### config.mk
export PLATFORM = ihp-sg13g2
export DESIGN_NAME = collision_scan
export DESIGN_NICKNAME = d
export VERILOG_FILES = /design/src/rtl/collision_pkg.sv /design/src/rtl/collision_box_cmp.sv /design/src/rtl/collision_scan.sv
export SDC_FILE = /design/constraint.sdc
export NUM_CORES = 1
export LEC_CHECK = 0
export BUFFER_PORTS_ARGS = -buffer_cell sg13g2_buf_2
export CELL_PAD_IN_SITES_DETAIL_PLACEMENT = 0
export CELL_PAD_IN_SITES_GLOBAL_PLACEMENT = 2
export CORE_AREA = 22 22 195 198
export DETAILED_ROUTE_END_ITERATION = 7
export DIE_AREA = 0 0 217 220
export PLACE_DENSITY_LB_ADDON = 0.1
export SETUP_SLACK_MARGIN = 0.1
export SLEW_MARGIN = 20
export SYNTH_ARGS = -nofsm -noshare
export SYNTH_HDL_FRONTEND = slang
export SYNTH_SLANG_ARGS = --single-unit
### constraint.sdc
create_clock -name clk -period 2.5 [get_ports clk]
set_clock_uncertainty 0.1 [all_clocks]
set_input_delay 0.125 -clock clk [delete_from_list [all_inputs] [get_ports clk]]
set_output_delay 0.125 -clock clk [all_outputs]
set_load 0.03 [all_outputs]
### src/rtl/collision_pkg.sv
// Shared geometry defaults, side-flag bit positions and scan FSM states
// for the sprite-vs-tile collision scanner.
package collision_pkg;

  // Default sprite/tile geometry in pixels
  localparam int DEF_SPR_W    = 47;
  localparam int DEF_SPR_H    = 41;
  localparam int DEF_TILE_W   = 25;
  localparam int DEF_TILE_H   = 24;
  localparam int DEF_INSET_L  = 12;
  localparam int DEF_INSET_R  = 17;
  localparam int DEF_SIDE_OFS = 2;
  localparam int DEF_FOOT     = 4;

  // Bit position of each side inside the 4-bit collision vector
  typedef enum logic [1:0] {
    DOWN  = 2'd0,
    UP    = 2'd1,
    RIGHT = 2'd2,
    LEFT  = 2'd3
  } side_e;

  typedef enum logic [1:0] {
    S_IDLE  = 2'd0,
    S_ISSUE = 2'd1,
    S_DRAIN = 2'd2,
    S_DONE  = 2'd3
  } scan_state_e;

endpackage

### src/rtl/collision_box_cmp.sv
// Combinational overlap test of one sprite box against one tile box,
// producing the down/up/right/left side flags. All arithmetic is done one
// bit wider than the coordinates so sums near the screen edge never wrap.
module collision_box_cmp
  import collision_pkg::*;
#(
  parameter int XW       = 10,
  parameter int YW       = 9,
  parameter int SPR_W    = DEF_SPR_W,
  parameter int SPR_H    = DEF_SPR_H,
  parameter int TILE_W   = DEF_TILE_W,
  parameter int TILE_H   = DEF_TILE_H,
  parameter int INSET_L  = DEF_INSET_L,
  parameter int INSET_R  = DEF_INSET_R,
  parameter int SIDE_OFS = DEF_SIDE_OFS,
  parameter int FOOT     = DEF_FOOT
) (
  input  logic [XW-1:0] x_sprite,
  input  logic [YW-1:0] y_sprite,
  input  logic [XW-1:0] tile_x,
  input  logic [YW-1:0] tile_y,
  output logic [3:0]    flags
);

  localparam logic [XW:0] K_SPR_W    = SPR_W[XW:0];
  localparam logic [XW:0] K_TILE_W   = TILE_W[XW:0];
  localparam logic [XW:0] K_INSET_L  = INSET_L[XW:0];
  localparam logic [XW:0] K_INSET_R  = INSET_R[XW:0];
  localparam logic [XW:0] K_SIDE_X   = SIDE_OFS[XW:0];
  localparam logic [YW:0] K_SPR_H    = SPR_H[YW:0];
  localparam logic [YW:0] K_TILE_H   = TILE_H[YW:0];
  localparam logic [YW:0] K_FOOT     = FOOT[YW:0];
  localparam logic [YW:0] K_SIDE_Y   = SIDE_OFS[YW:0];
  localparam logic [YW:0] K_ONE_Y    = 1;

  logic [XW:0] xs, tx, spr_r, spr_side, tile_r;
  logic [YW:0] ys, ty, spr_b, tile_b;
  logic        h_ovl, v_span;

  assign xs       = {1'b0, x_sprite};
  assign tx       = {1'b0, tile_x};
  assign ys       = {1'b0, y_sprite};
  assign ty       = {1'b0, tile_y};
  assign spr_r    = xs + K_SPR_W - K_INSET_R;
  assign spr_side = xs + K_SPR_W - K_SIDE_X;
  assign tile_r   = tx + K_TILE_W;
  assign spr_b    = ys + K_SPR_H;
  assign tile_b   = ty + K_TILE_H;

  assign h_ovl  = (spr_r > tx) && ((xs + K_INSET_L) < tile_r);
  assign v_span = ((ys + K_SIDE_Y) <= tile_b) && ((spr_b - K_ONE_Y) >= ty);

  // Evaluate each side probe against the current tile
  always_comb begin
    flags        = '0;
    flags[DOWN]  = h_ovl && (spr_b >= ty) && ((spr_b + K_FOOT) <= tile_b);
    flags[UP]    = h_ovl && (ys >= ty) && (ys <= tile_b);
    flags[RIGHT] = v_span && (spr_side >= tx) && (spr_side <= tile_r);
    flags[LEFT]  = v_span && (xs >= tx) && (xs <= tile_r);
  end

endmodule

### src/rtl/collision_scan.sv
// Collision scanner: walks a tile table through a one-cycle-latency read
// port with a single shared box comparator, OR-accumulating side flags and
// counting hit tiles, then publishes the result with a one-cycle done.
// Optional feature macro: COLLISION_SCAN_HIT_INDEX_EN adds ground_idx /
// ground_vld reporting the lowest tile index whose down flag fired.
module collision_scan
  import collision_pkg::*;
#(
  parameter int N_TILES  = 16,
  parameter int XW       = 10,
  parameter int YW       = 9,
  parameter int SPR_W    = DEF_SPR_W,
  parameter int SPR_H    = DEF_SPR_H,
  parameter int TILE_W   = DEF_TILE_W,
  parameter int TILE_H   = DEF_TILE_H,
  parameter int INSET_L  = DEF_INSET_L,
  parameter int INSET_R  = DEF_INSET_R,
  parameter int SIDE_OFS = DEF_SIDE_OFS,
  parameter int FOOT     = DEF_FOOT,
  localparam int AW      = (N_TILES > 1) ? $clog2(N_TILES) : 1,
  localparam int CW      = $clog2(N_TILES + 1)
) (
  input  logic          clk,
  input  logic          rst,
  input  logic          start,
  input  logic [XW-1:0] x_sprite,
  input  logic [YW-1:0] y_sprite,
  output logic [AW-1:0] tile_addr,
  input  logic [XW-1:0] tile_x,
  input  logic [YW-1:0] tile_y,
  input  logic          tile_en,
  output logic          busy,
  output logic          done,
  output logic [3:0]    is_collision,
`ifdef COLLISION_SCAN_HIT_INDEX_EN
  output logic [AW-1:0] ground_idx,
  output logic          ground_vld,
`endif
  output logic [CW-1:0] hit_count
);

  localparam logic [AW-1:0] LAST_ADDR = AW'(N_TILES - 1);

  scan_state_e   state_q, state_d;
  logic [AW-1:0] addr_q, addr_d;
  logic          vld_q, vld_d;
  logic [XW-1:0] xs_q, xs_d;
  logic [YW-1:0] ys_q, ys_d;
  logic [3:0]    sh_flags_q, sh_flags_d;
  logic [CW-1:0] sh_cnt_q, sh_cnt_d;
  logic          busy_q, busy_d;
  logic          done_q, done_d;
  logic [3:0]    coll_q, coll_d;
  logic [CW-1:0] hit_q, hit_d;
  logic [3:0]    cmp_flags;
`ifdef COLLISION_SCAN_HIT_INDEX_EN
  logic [AW-1:0] idx_q, idx_d;
  logic [AW-1:0] sh_gidx_q, sh_gidx_d;
  logic          sh_gvld_q, sh_gvld_d;
  logic [AW-1:0] gidx_q, gidx_d;
  logic          gvld_q, gvld_d;
`endif

  collision_box_cmp #(
    .XW(XW), .YW(YW), .SPR_W(SPR_W), .SPR_H(SPR_H),
    .TILE_W(TILE_W), .TILE_H(TILE_H), .INSET_L(INSET_L),
    .INSET_R(INSET_R), .SIDE_OFS(SIDE_OFS), .FOOT(FOOT)
  ) u_cmp (
    .x_sprite (xs_q),
    .y_sprite (ys_q),
    .tile_x   (tile_x),
    .tile_y   (tile_y),
    .flags    (cmp_flags)
  );

  // Next-state logic: FSM sequencing, address walk and shadow accumulation
  always_comb begin
    // NOTE: every signal gets a default first so no path leaves it unassigned (no latch).
    state_d    = state_q;
    addr_d     = addr_q;
    vld_d      = (state_q == S_ISSUE);
    xs_d       = xs_q;
    ys_d       = ys_q;
    sh_flags_d = sh_flags_q;
    sh_cnt_d   = sh_cnt_q;
    busy_d     = 1'b0;
    done_d     = 1'b0;
    coll_d     = coll_q;
    hit_d      = hit_q;
`ifdef COLLISION_SCAN_HIT_INDEX_EN
    idx_d      = addr_q;
    sh_gidx_d  = sh_gidx_q;
    sh_gvld_d  = sh_gvld_q;
    gidx_d     = gidx_q;
    gvld_d     = gvld_q;
`endif

    // Check stage: read data for the address issued last cycle is present now
    if (vld_q && tile_en) begin
      sh_flags_d = sh_flags_q | cmp_flags;
      if (|cmp_flags) sh_cnt_d = sh_cnt_q + CW'(1);
`ifdef COLLISION_SCAN_HIT_INDEX_EN
      if (cmp_flags[DOWN] && !sh_gvld_q) begin
        sh_gidx_d = idx_q;
        sh_gvld_d = 1'b1;
      end
`endif
    end

    unique case (state_q)
      S_IDLE: begin
        if (start) begin
          state_d    = S_ISSUE;
          addr_d     = '0;
          xs_d       = x_sprite;
          ys_d       = y_sprite;
          sh_flags_d = '0;
          sh_cnt_d   = '0;
          busy_d     = 1'b1;
`ifdef COLLISION_SCAN_HIT_INDEX_EN
          sh_gidx_d  = '0;
          sh_gvld_d  = 1'b0;
`endif
        end
      end
      S_ISSUE: begin
        busy_d = 1'b1;
        if (addr_q == LAST_ADDR) begin
          state_d = S_DRAIN;
          addr_d  = '0;
        end else begin
          addr_d  = addr_q + AW'(1);
        end
      end
      S_DRAIN: begin
        // Publish including the final check happening this cycle
        state_d = S_DONE;
        done_d  = 1'b1;
        coll_d  = sh_flags_d;
        hit_d   = sh_cnt_d;
`ifdef COLLISION_SCAN_HIT_INDEX_EN
        gidx_d  = sh_gidx_d;
        gvld_d  = sh_gvld_d;
`endif
      end
      S_DONE: begin
        state_d = S_IDLE;
      end
      default: state_d = S_IDLE;
    endcase
  end

  // State register with synchronous reset; all outputs come straight from flops
  always_ff @(posedge clk) begin
    if (rst) begin
      // NOTE: sequential state uses non-blocking assignments so all flops update together.
      state_q    <= S_IDLE;
      addr_q     <= '0;
      vld_q      <= 1'b0;
      xs_q       <= '0;
      ys_q       <= '0;
      sh_flags_q <= '0;
      sh_cnt_q   <= '0;
      busy_q     <= 1'b0;
      done_q     <= 1'b0;
      coll_q     <= '0;
      hit_q      <= '0;
`ifdef COLLISION_SCAN_HIT_INDEX_EN
      idx_q      <= '0;
      sh_gidx_q  <= '0;
      sh_gvld_q  <= 1'b0;
      gidx_q     <= '0;
      gvld_q     <= 1'b0;
`endif
    end else begin
      state_q    <= state_d;
      addr_q     <= addr_d;
      vld_q      <= vld_d;
      xs_q       <= xs_d;
      ys_q       <= ys_d;
      sh_flags_q <= sh_flags_d;
      sh_cnt_q   <= sh_cnt_d;
      busy_q     <= busy_d;
      done_q     <= done_d;
      coll_q     <= coll_d;
      hit_q      <= hit_d;
`ifdef COLLISION_SCAN_HIT_INDEX_EN
      idx_q      <= idx_d;
      sh_gidx_q  <= sh_gidx_d;
      sh_gvld_q  <= sh_gvld_d;
      gidx_q     <= gidx_d;
      gvld_q     <= gvld_d;
`endif
    end
  end

  assign tile_addr    = addr_q;
  assign busy         = busy_q;
  assign done         = done_q;
  assign is_collision = coll_q;
  assign hit_count    = hit_q;
`ifdef COLLISION_SCAN_HIT_INDEX_EN
  assign ground_idx   = gidx_q;
  assign ground_vld   = gvld_q;
`endif

endmodule

* Word level (Yosys, flattened, before mapping) *
Index checks and enable logic that the tools add are counted.
Widths: inputs -> output; s select.

storage, ports and cells
  bits in registers = 46
  input port bits = 42

cells by class
  add/sub/neg operators = 12
  order comparisons = 12
  eq/ne operators = 6
  multiplexer cells = 16
  bitwise logic cells = 1
  reduce and logical (&&, ||, !) cells = 17

operator list
  cell                   count
  $ge 10x9->1            2
  $le 10x10->1           2
  $mux 4                 5
  $mux 5                 4
  $add 10x4->11 const B  1
  $add 10x5->11 const B  1
  $add 10x6->11 const B  1
  $ge 11x10->1           1
  $gt 11x10->1           1
  $le 10x11->1           1
  $le 11x11->1           1
  $logic_and 1x1->1      11
  $lt 11x11->1           1
  $sub 11x2->11 const B  1
  $sub 11x5->11 const B  1
  $add 10x3->10 const B  1
  $add 9x2->10 const B   1
  $add 9x5->10 const B   1
  $add 9x6->10 const B   1
  $ge 10x10->1           1
  $le 9x10->1            1
  $sub 10x1->10 const B  1
  $ge 9x9->1             1
  $pmux 2 s4             1
  16 further kinds       21

* Logic depth before layout (Yosys ltp) *
  depth in word-level cells = 11
  mapped depth = 16

* Cells and area by module *
From an unflattened synthesis, not the netlist that was laid out.

unflattened totals
  cells, all modules = 919
  area total of the unflattened synthesis = 10669.3 µm²

by module, submodules not included
  module             times used  cells an instance  area each (µm²)  seq. area each (µm²)
  collision_box_cmp  1           719                7047.8           0.0
  collision_scan     1           200                3621.5           2253.5

* Least setup slack after synthesis *
Ideal clock, no wire load.

  path type = register -> register
  start point = reg ys_q[0]
  end point = reg hit_q[4] (netlist: hit_count[4])
  setup time = 118 ps
  arrival = 1908 ps
  required time = 2282 ps
  slack = 374 ps
  cell stages (with the launch flop) = 15
  cells stage by stage = dfrbpq_1 -> buf_4 -> a21o_1 -> buf_2 -> o21ai_1 -> a21o_1 -> or4_1 -> or3_1 -> a21oi_1 -> o21ai_1 -> a221oi_1 -> o21ai_1 -> a221oi_1 -> mux2_2 -> nand2_1

on the way
  cells in the longest elaborated chain, start to end = 9
  elaborated cells on any way between the ends = 22

RTL lines
  what                                                      line                                              text
  start: declaration                                        collision_scan.sv:48                              logic [YW-1:0] ys_q, ys_d;
  start signal: assignment                                  collision_scan.sv:180                             ys_q <= ys_d;
  $add 9x6->10                                              collision_box_cmp.sv:47                           assign spr_b = ys + K_SPR_H;
  $sub 10x1->10                                             collision_box_cmp.sv:51                           assign v_span = ((ys + K_SIDE_Y) <= tile_b) && ((spr_b - K_ONE_Y) >= ty);
  $ge 10x9->1                                               collision_box_cmp.sv:51
  $logic_and 1x1->1                                         collision_box_cmp.sv:51
  $logic_and 1x1->1, on equally long branches (2 in a row)  collision_box_cmp.sv:58, collision_box_cmp.sv:59
  $reduce_or 4->1 *                                         collision_scan.sv:101                             if (|cmp_flags) sh_cnt_d = sh_cnt_q + CW'(1);
  $mux 5 *                                                  collision_scan.sv:101
  $mux 5 *                                                  collision_scan.sv:99                              if (vld_q && tile_en) begin
  end signal: assignment                                    collision_scan.sv:186                             hit_q <= hit_d;
  end: declaration                                          collision_scan.sv:54                              logic [CW-1:0] hit_q, hit_d;

Mark *: on every way between the ends. The rest lies on a longest branch, timed or not.
A chain may end at the register's enable or synchronous reset.

* Worst setup path in the final report *
  start point = reg xs_q[1]
  end point = reg hit_q[2] (netlist: hit_count[2])

on the way
  cells in the longest elaborated chain, start to end = 9
  elaborated cells on any way between the ends = 22

RTL lines
  what                                                      line                                              text
  start: declaration                                        collision_scan.sv:47                              logic [XW-1:0] xs_q, xs_d;
  start signal: assignment                                  collision_scan.sv:179                             xs_q <= xs_d;
  $add 10x6->11                                             collision_box_cmp.sv:44, collision_box_cmp.sv:45
  $sub 11x5->11                                             collision_box_cmp.sv:44                           assign spr_r = xs + K_SPR_W - K_INSET_R;
  $gt 11x10->1                                              collision_box_cmp.sv:50                           assign h_ovl = (spr_r > tx) && ((xs + K_INSET_L) < tile_r);
  $logic_and 1x1->1                                         collision_box_cmp.sv:50
  $logic_and 1x1->1, on equally long branches (2 in a row)  collision_box_cmp.sv:56, collision_box_cmp.sv:57
  $reduce_or 4->1 *                                         collision_scan.sv:101
  $mux 5 *                                                  collision_scan.sv:101
  $mux 5 *                                                  collision_scan.sv:99

Marks and branches as above.

==> metrics.txt <==
Metal3 routed WL 13,900 µm; Gate Count Post-Synth 975; design area 0.0130 mm²; clk sink count 46; Slowest Stage Delay on Critical Path 0.25 ns; Top delay family on crit path buffers and inverters; Clock Latency Late Sink 0.18 ns; Critical Path, Cell by Cell buf_8 > buf_8 > or2_1 > a221oi_1 > nand3b_1 > buf_1 > nor3_2 > buf_1 > nor2b_1 > or4_1 > a221oi_1 > buf_2 > nor2b_2 > a221oi_1 > buf_2 > a22oi_1 > buf_1 > mux2_1 > nor4_2; via count 7,223; Crit. End Element flop; max-fanout violation count 0; post-DP HPWL 23,800 µm; Root Buffer buf_8; CTS Buf Count 9; placer's final routability congestion estimate 0.510; first-pass GRT wire length 46,200 µm; Max-Cap Viols 0; cell with the most instances after synthesis nand2_1; outcome finished with violations; std cell rows 46; gr ovfl total 0; unrepaired setup endpoints after global routing true; Hold WC Path Type in2reg; Power Dens Cells 166 mW/mm²; Final period util 100%; layout cell share with drive strength beyond 1 12.1%; number of setup violations in the final report 2; post-synth top area share 20.3%; Final ANT Viol Nets 0; synth cell count leaders 115 x nand2_1, 108 x o21ai_1, 96 x a21oi_1, 92 x nor2_1; H-tree depth 3; I/O Pins 57; DR WL Metal4 710 µm; Hold Vio Cnt, Final 0; dominant synthesized flop cell dfrbpq_1; critical path class reg2reg; Antenna diodes 0; CTS Hold Buffers Added 0; Netlist cell types 41; FF+latch count, synth 46; Initial Util 37.0%; vias per inst 6.07; Core Footprint 0.0300 mm²; failing checks negative setup slack; die area 0.0477 mm²; CTS tree done; DRC Markers 0; Critical Path RT 2.45 ns; critical path arrival 2.45 ns; CP Launch Type flop; Max-Slew Margin vs Limit 84.3%; fmax 399 MHz; largest net degree at the start of global routing 9; Crit-path slowest cell a221oi_1; Iter 0 DRT Violations 300; Die Ht 220 µm; Die Wd 217 µm; sum of buffers and inverters on the critical path 7; peak supply drop 2100 µV; Worst-Margin Slew 0.394 ns; Placement Cell Area 0.0124 mm²; antenna violations before repair 0; Clock Tree Buf Depth 2; Mapped Area 0.0111 mm²; syn_area_per_cell 11.4 µm²; TritonRoute pass-1 iters 4; Tmin final 2.51 ns; synth top area cells dfrbpq_1 20%, o21ai_1 8.8%, a21oi_1 7.8%; vias in the first global route 7,498; Leak 1090 nW; Tap Cells 0; P&R area growth vs syn 16.6%; drt wl/cell 24.4 µm; cell taking the most area after synthesis dfrbpq_1; GRT Util Overall 8.08%; Port Buffer Count 56; length of routed wiring on Metal2 14,400 µm; Slew Viols, Final 0; worst-path maximum fanout 4; final worst slack -0.00609 ns; Reg clk slew, reported paths 0.03 ns; nets 1,232; final wirelength 29,000 µm; sequential area share after synthesis 20.3%; Yosys warning count 1; hold_ws 0.0164 ns
## state kept, by name (all words and copies together) (netlist names), 2 cells and up
signal	count
sh_flags_q	4
is_collision	4
hit_count	5
state_q	2
sh_cnt_q	5
tile_addr	4
xs_q	10
ys_q	9
## where the power goes
part | internal [mW] | switching [mW] | total [mW]
logic | 0.259 | 0.382 | 0.641
clock network | 0.267 | 0.194 | 0.461
registers | 1.03 | 0.0182 | 1.04
total | 1.55 | 0.594 | 2.15
## per-layer routing
layer / track usage [%] / part of all wire, % / vias up
Metal5: 0 / 0 / -
Metal4: 0.131 / 2.4 / 0
Metal3: 13.8 / 48 / 110
Metal2: 19.0 / 50 / 3295
Metal1: - / - / 3818
## worst reg2reg max path, stage delays in order (launching register included)
cell and delay, ns:
dfrbpq_2 0.21, buf_8 0.08, buf_8 0.06, or2_1 0.06, a221oi_1 0.06, nand3b_1 0.18
buf_1 0.11, nor3_2 0.10, buf_1 0.10, nor2b_1 0.03, or4_1 0.19, a221oi_1 0.25
buf_2 0.15, nor2b_2 0.04, a221oi_1 0.14, buf_2 0.12, a22oi_1 0.08, buf_1 0.10
mux2_1 0.14, nor4_2 0.08
## area by class of cell
cell class                      instances  area [µm²]
Multi-Input combinational cell        789        7750
Clock buffer                            9         212
Clock inverter                          2        10.9
Fill cell                            2056       17100
Timing Repair Buffer                  258        2170
Sequential cell                        46        2260
Tie cell                               46         334
Inverter                               40         221
## path summary, 6_finish.rpt
kind                     start           end  slack, ns  depth (start not counted)
hold / removal     x_sprite[1]       xs_q[1]       0.02                          3
hold reg to reg   hit_count[0]  hit_count[0]       0.19                          2
setup / recovery       xs_q[1]  hit_count[2]     -0.006                         19
setup reg to reg       xs_q[1]  hit_count[2]     -0.006                         19
## cell families after synthesis
kind of cell | share of synthesized area (%)
buffers and inverters | 10.7
other | 0.0653
AO/OA/AOI/OAI | 26.2
multiplexers | 1.32
AND/OR/NAND/NOR | 36.9
XOR/XNOR | 4.44
flip-flops | 20.3
## stage by stage
stage | total power [mW] | TNS (ns) | worst slack [ns] | cells | util, %
after floorplan | 1.49 | 0 | 0.374 | 1020 | -
after global routing | 2.27 | -1.46 | -0.179 | 1190 | 43.1
after global placement | 1.67 | -2.02 | -0.259 | 1158 | 41.3
after CTS | 2.14 | -0.369 | -0.101 | 1180 | 42.5
after detailed placement | 1.66 | -2.04 | -0.256 | 1158 | 41.3
final | 2.15 | -0.00693 | -0.00609 | 1190 | 43.1
## cells in the final DEF (no fill, tap or decap), drive strengths merged, types with 6 or more instances in the layout
master	count
nor3	37
nand2	119
nand3b	8
or2	22
and3	6
mux2	8
and2	25
a21oi	99
nor2b	23
inv	42
nor4	14
a22oi	16
nor2	94
nand3	44
and4	6
a21o	20
tiehi	46
or3	10
nand2b	35
o21ai	108
a221oi	41
nand4	9
dfrbpq	46
buf	267
xnor2	31
or4	11
## what timing repair did
action,in CTS,in global routing
setup endpoints to repair,11,14
pin swaps,9,26
hold endpoints to repair,0,0
setup buffers,11,10
resized for setup,12,24
(Power assumes the default switching activity.)
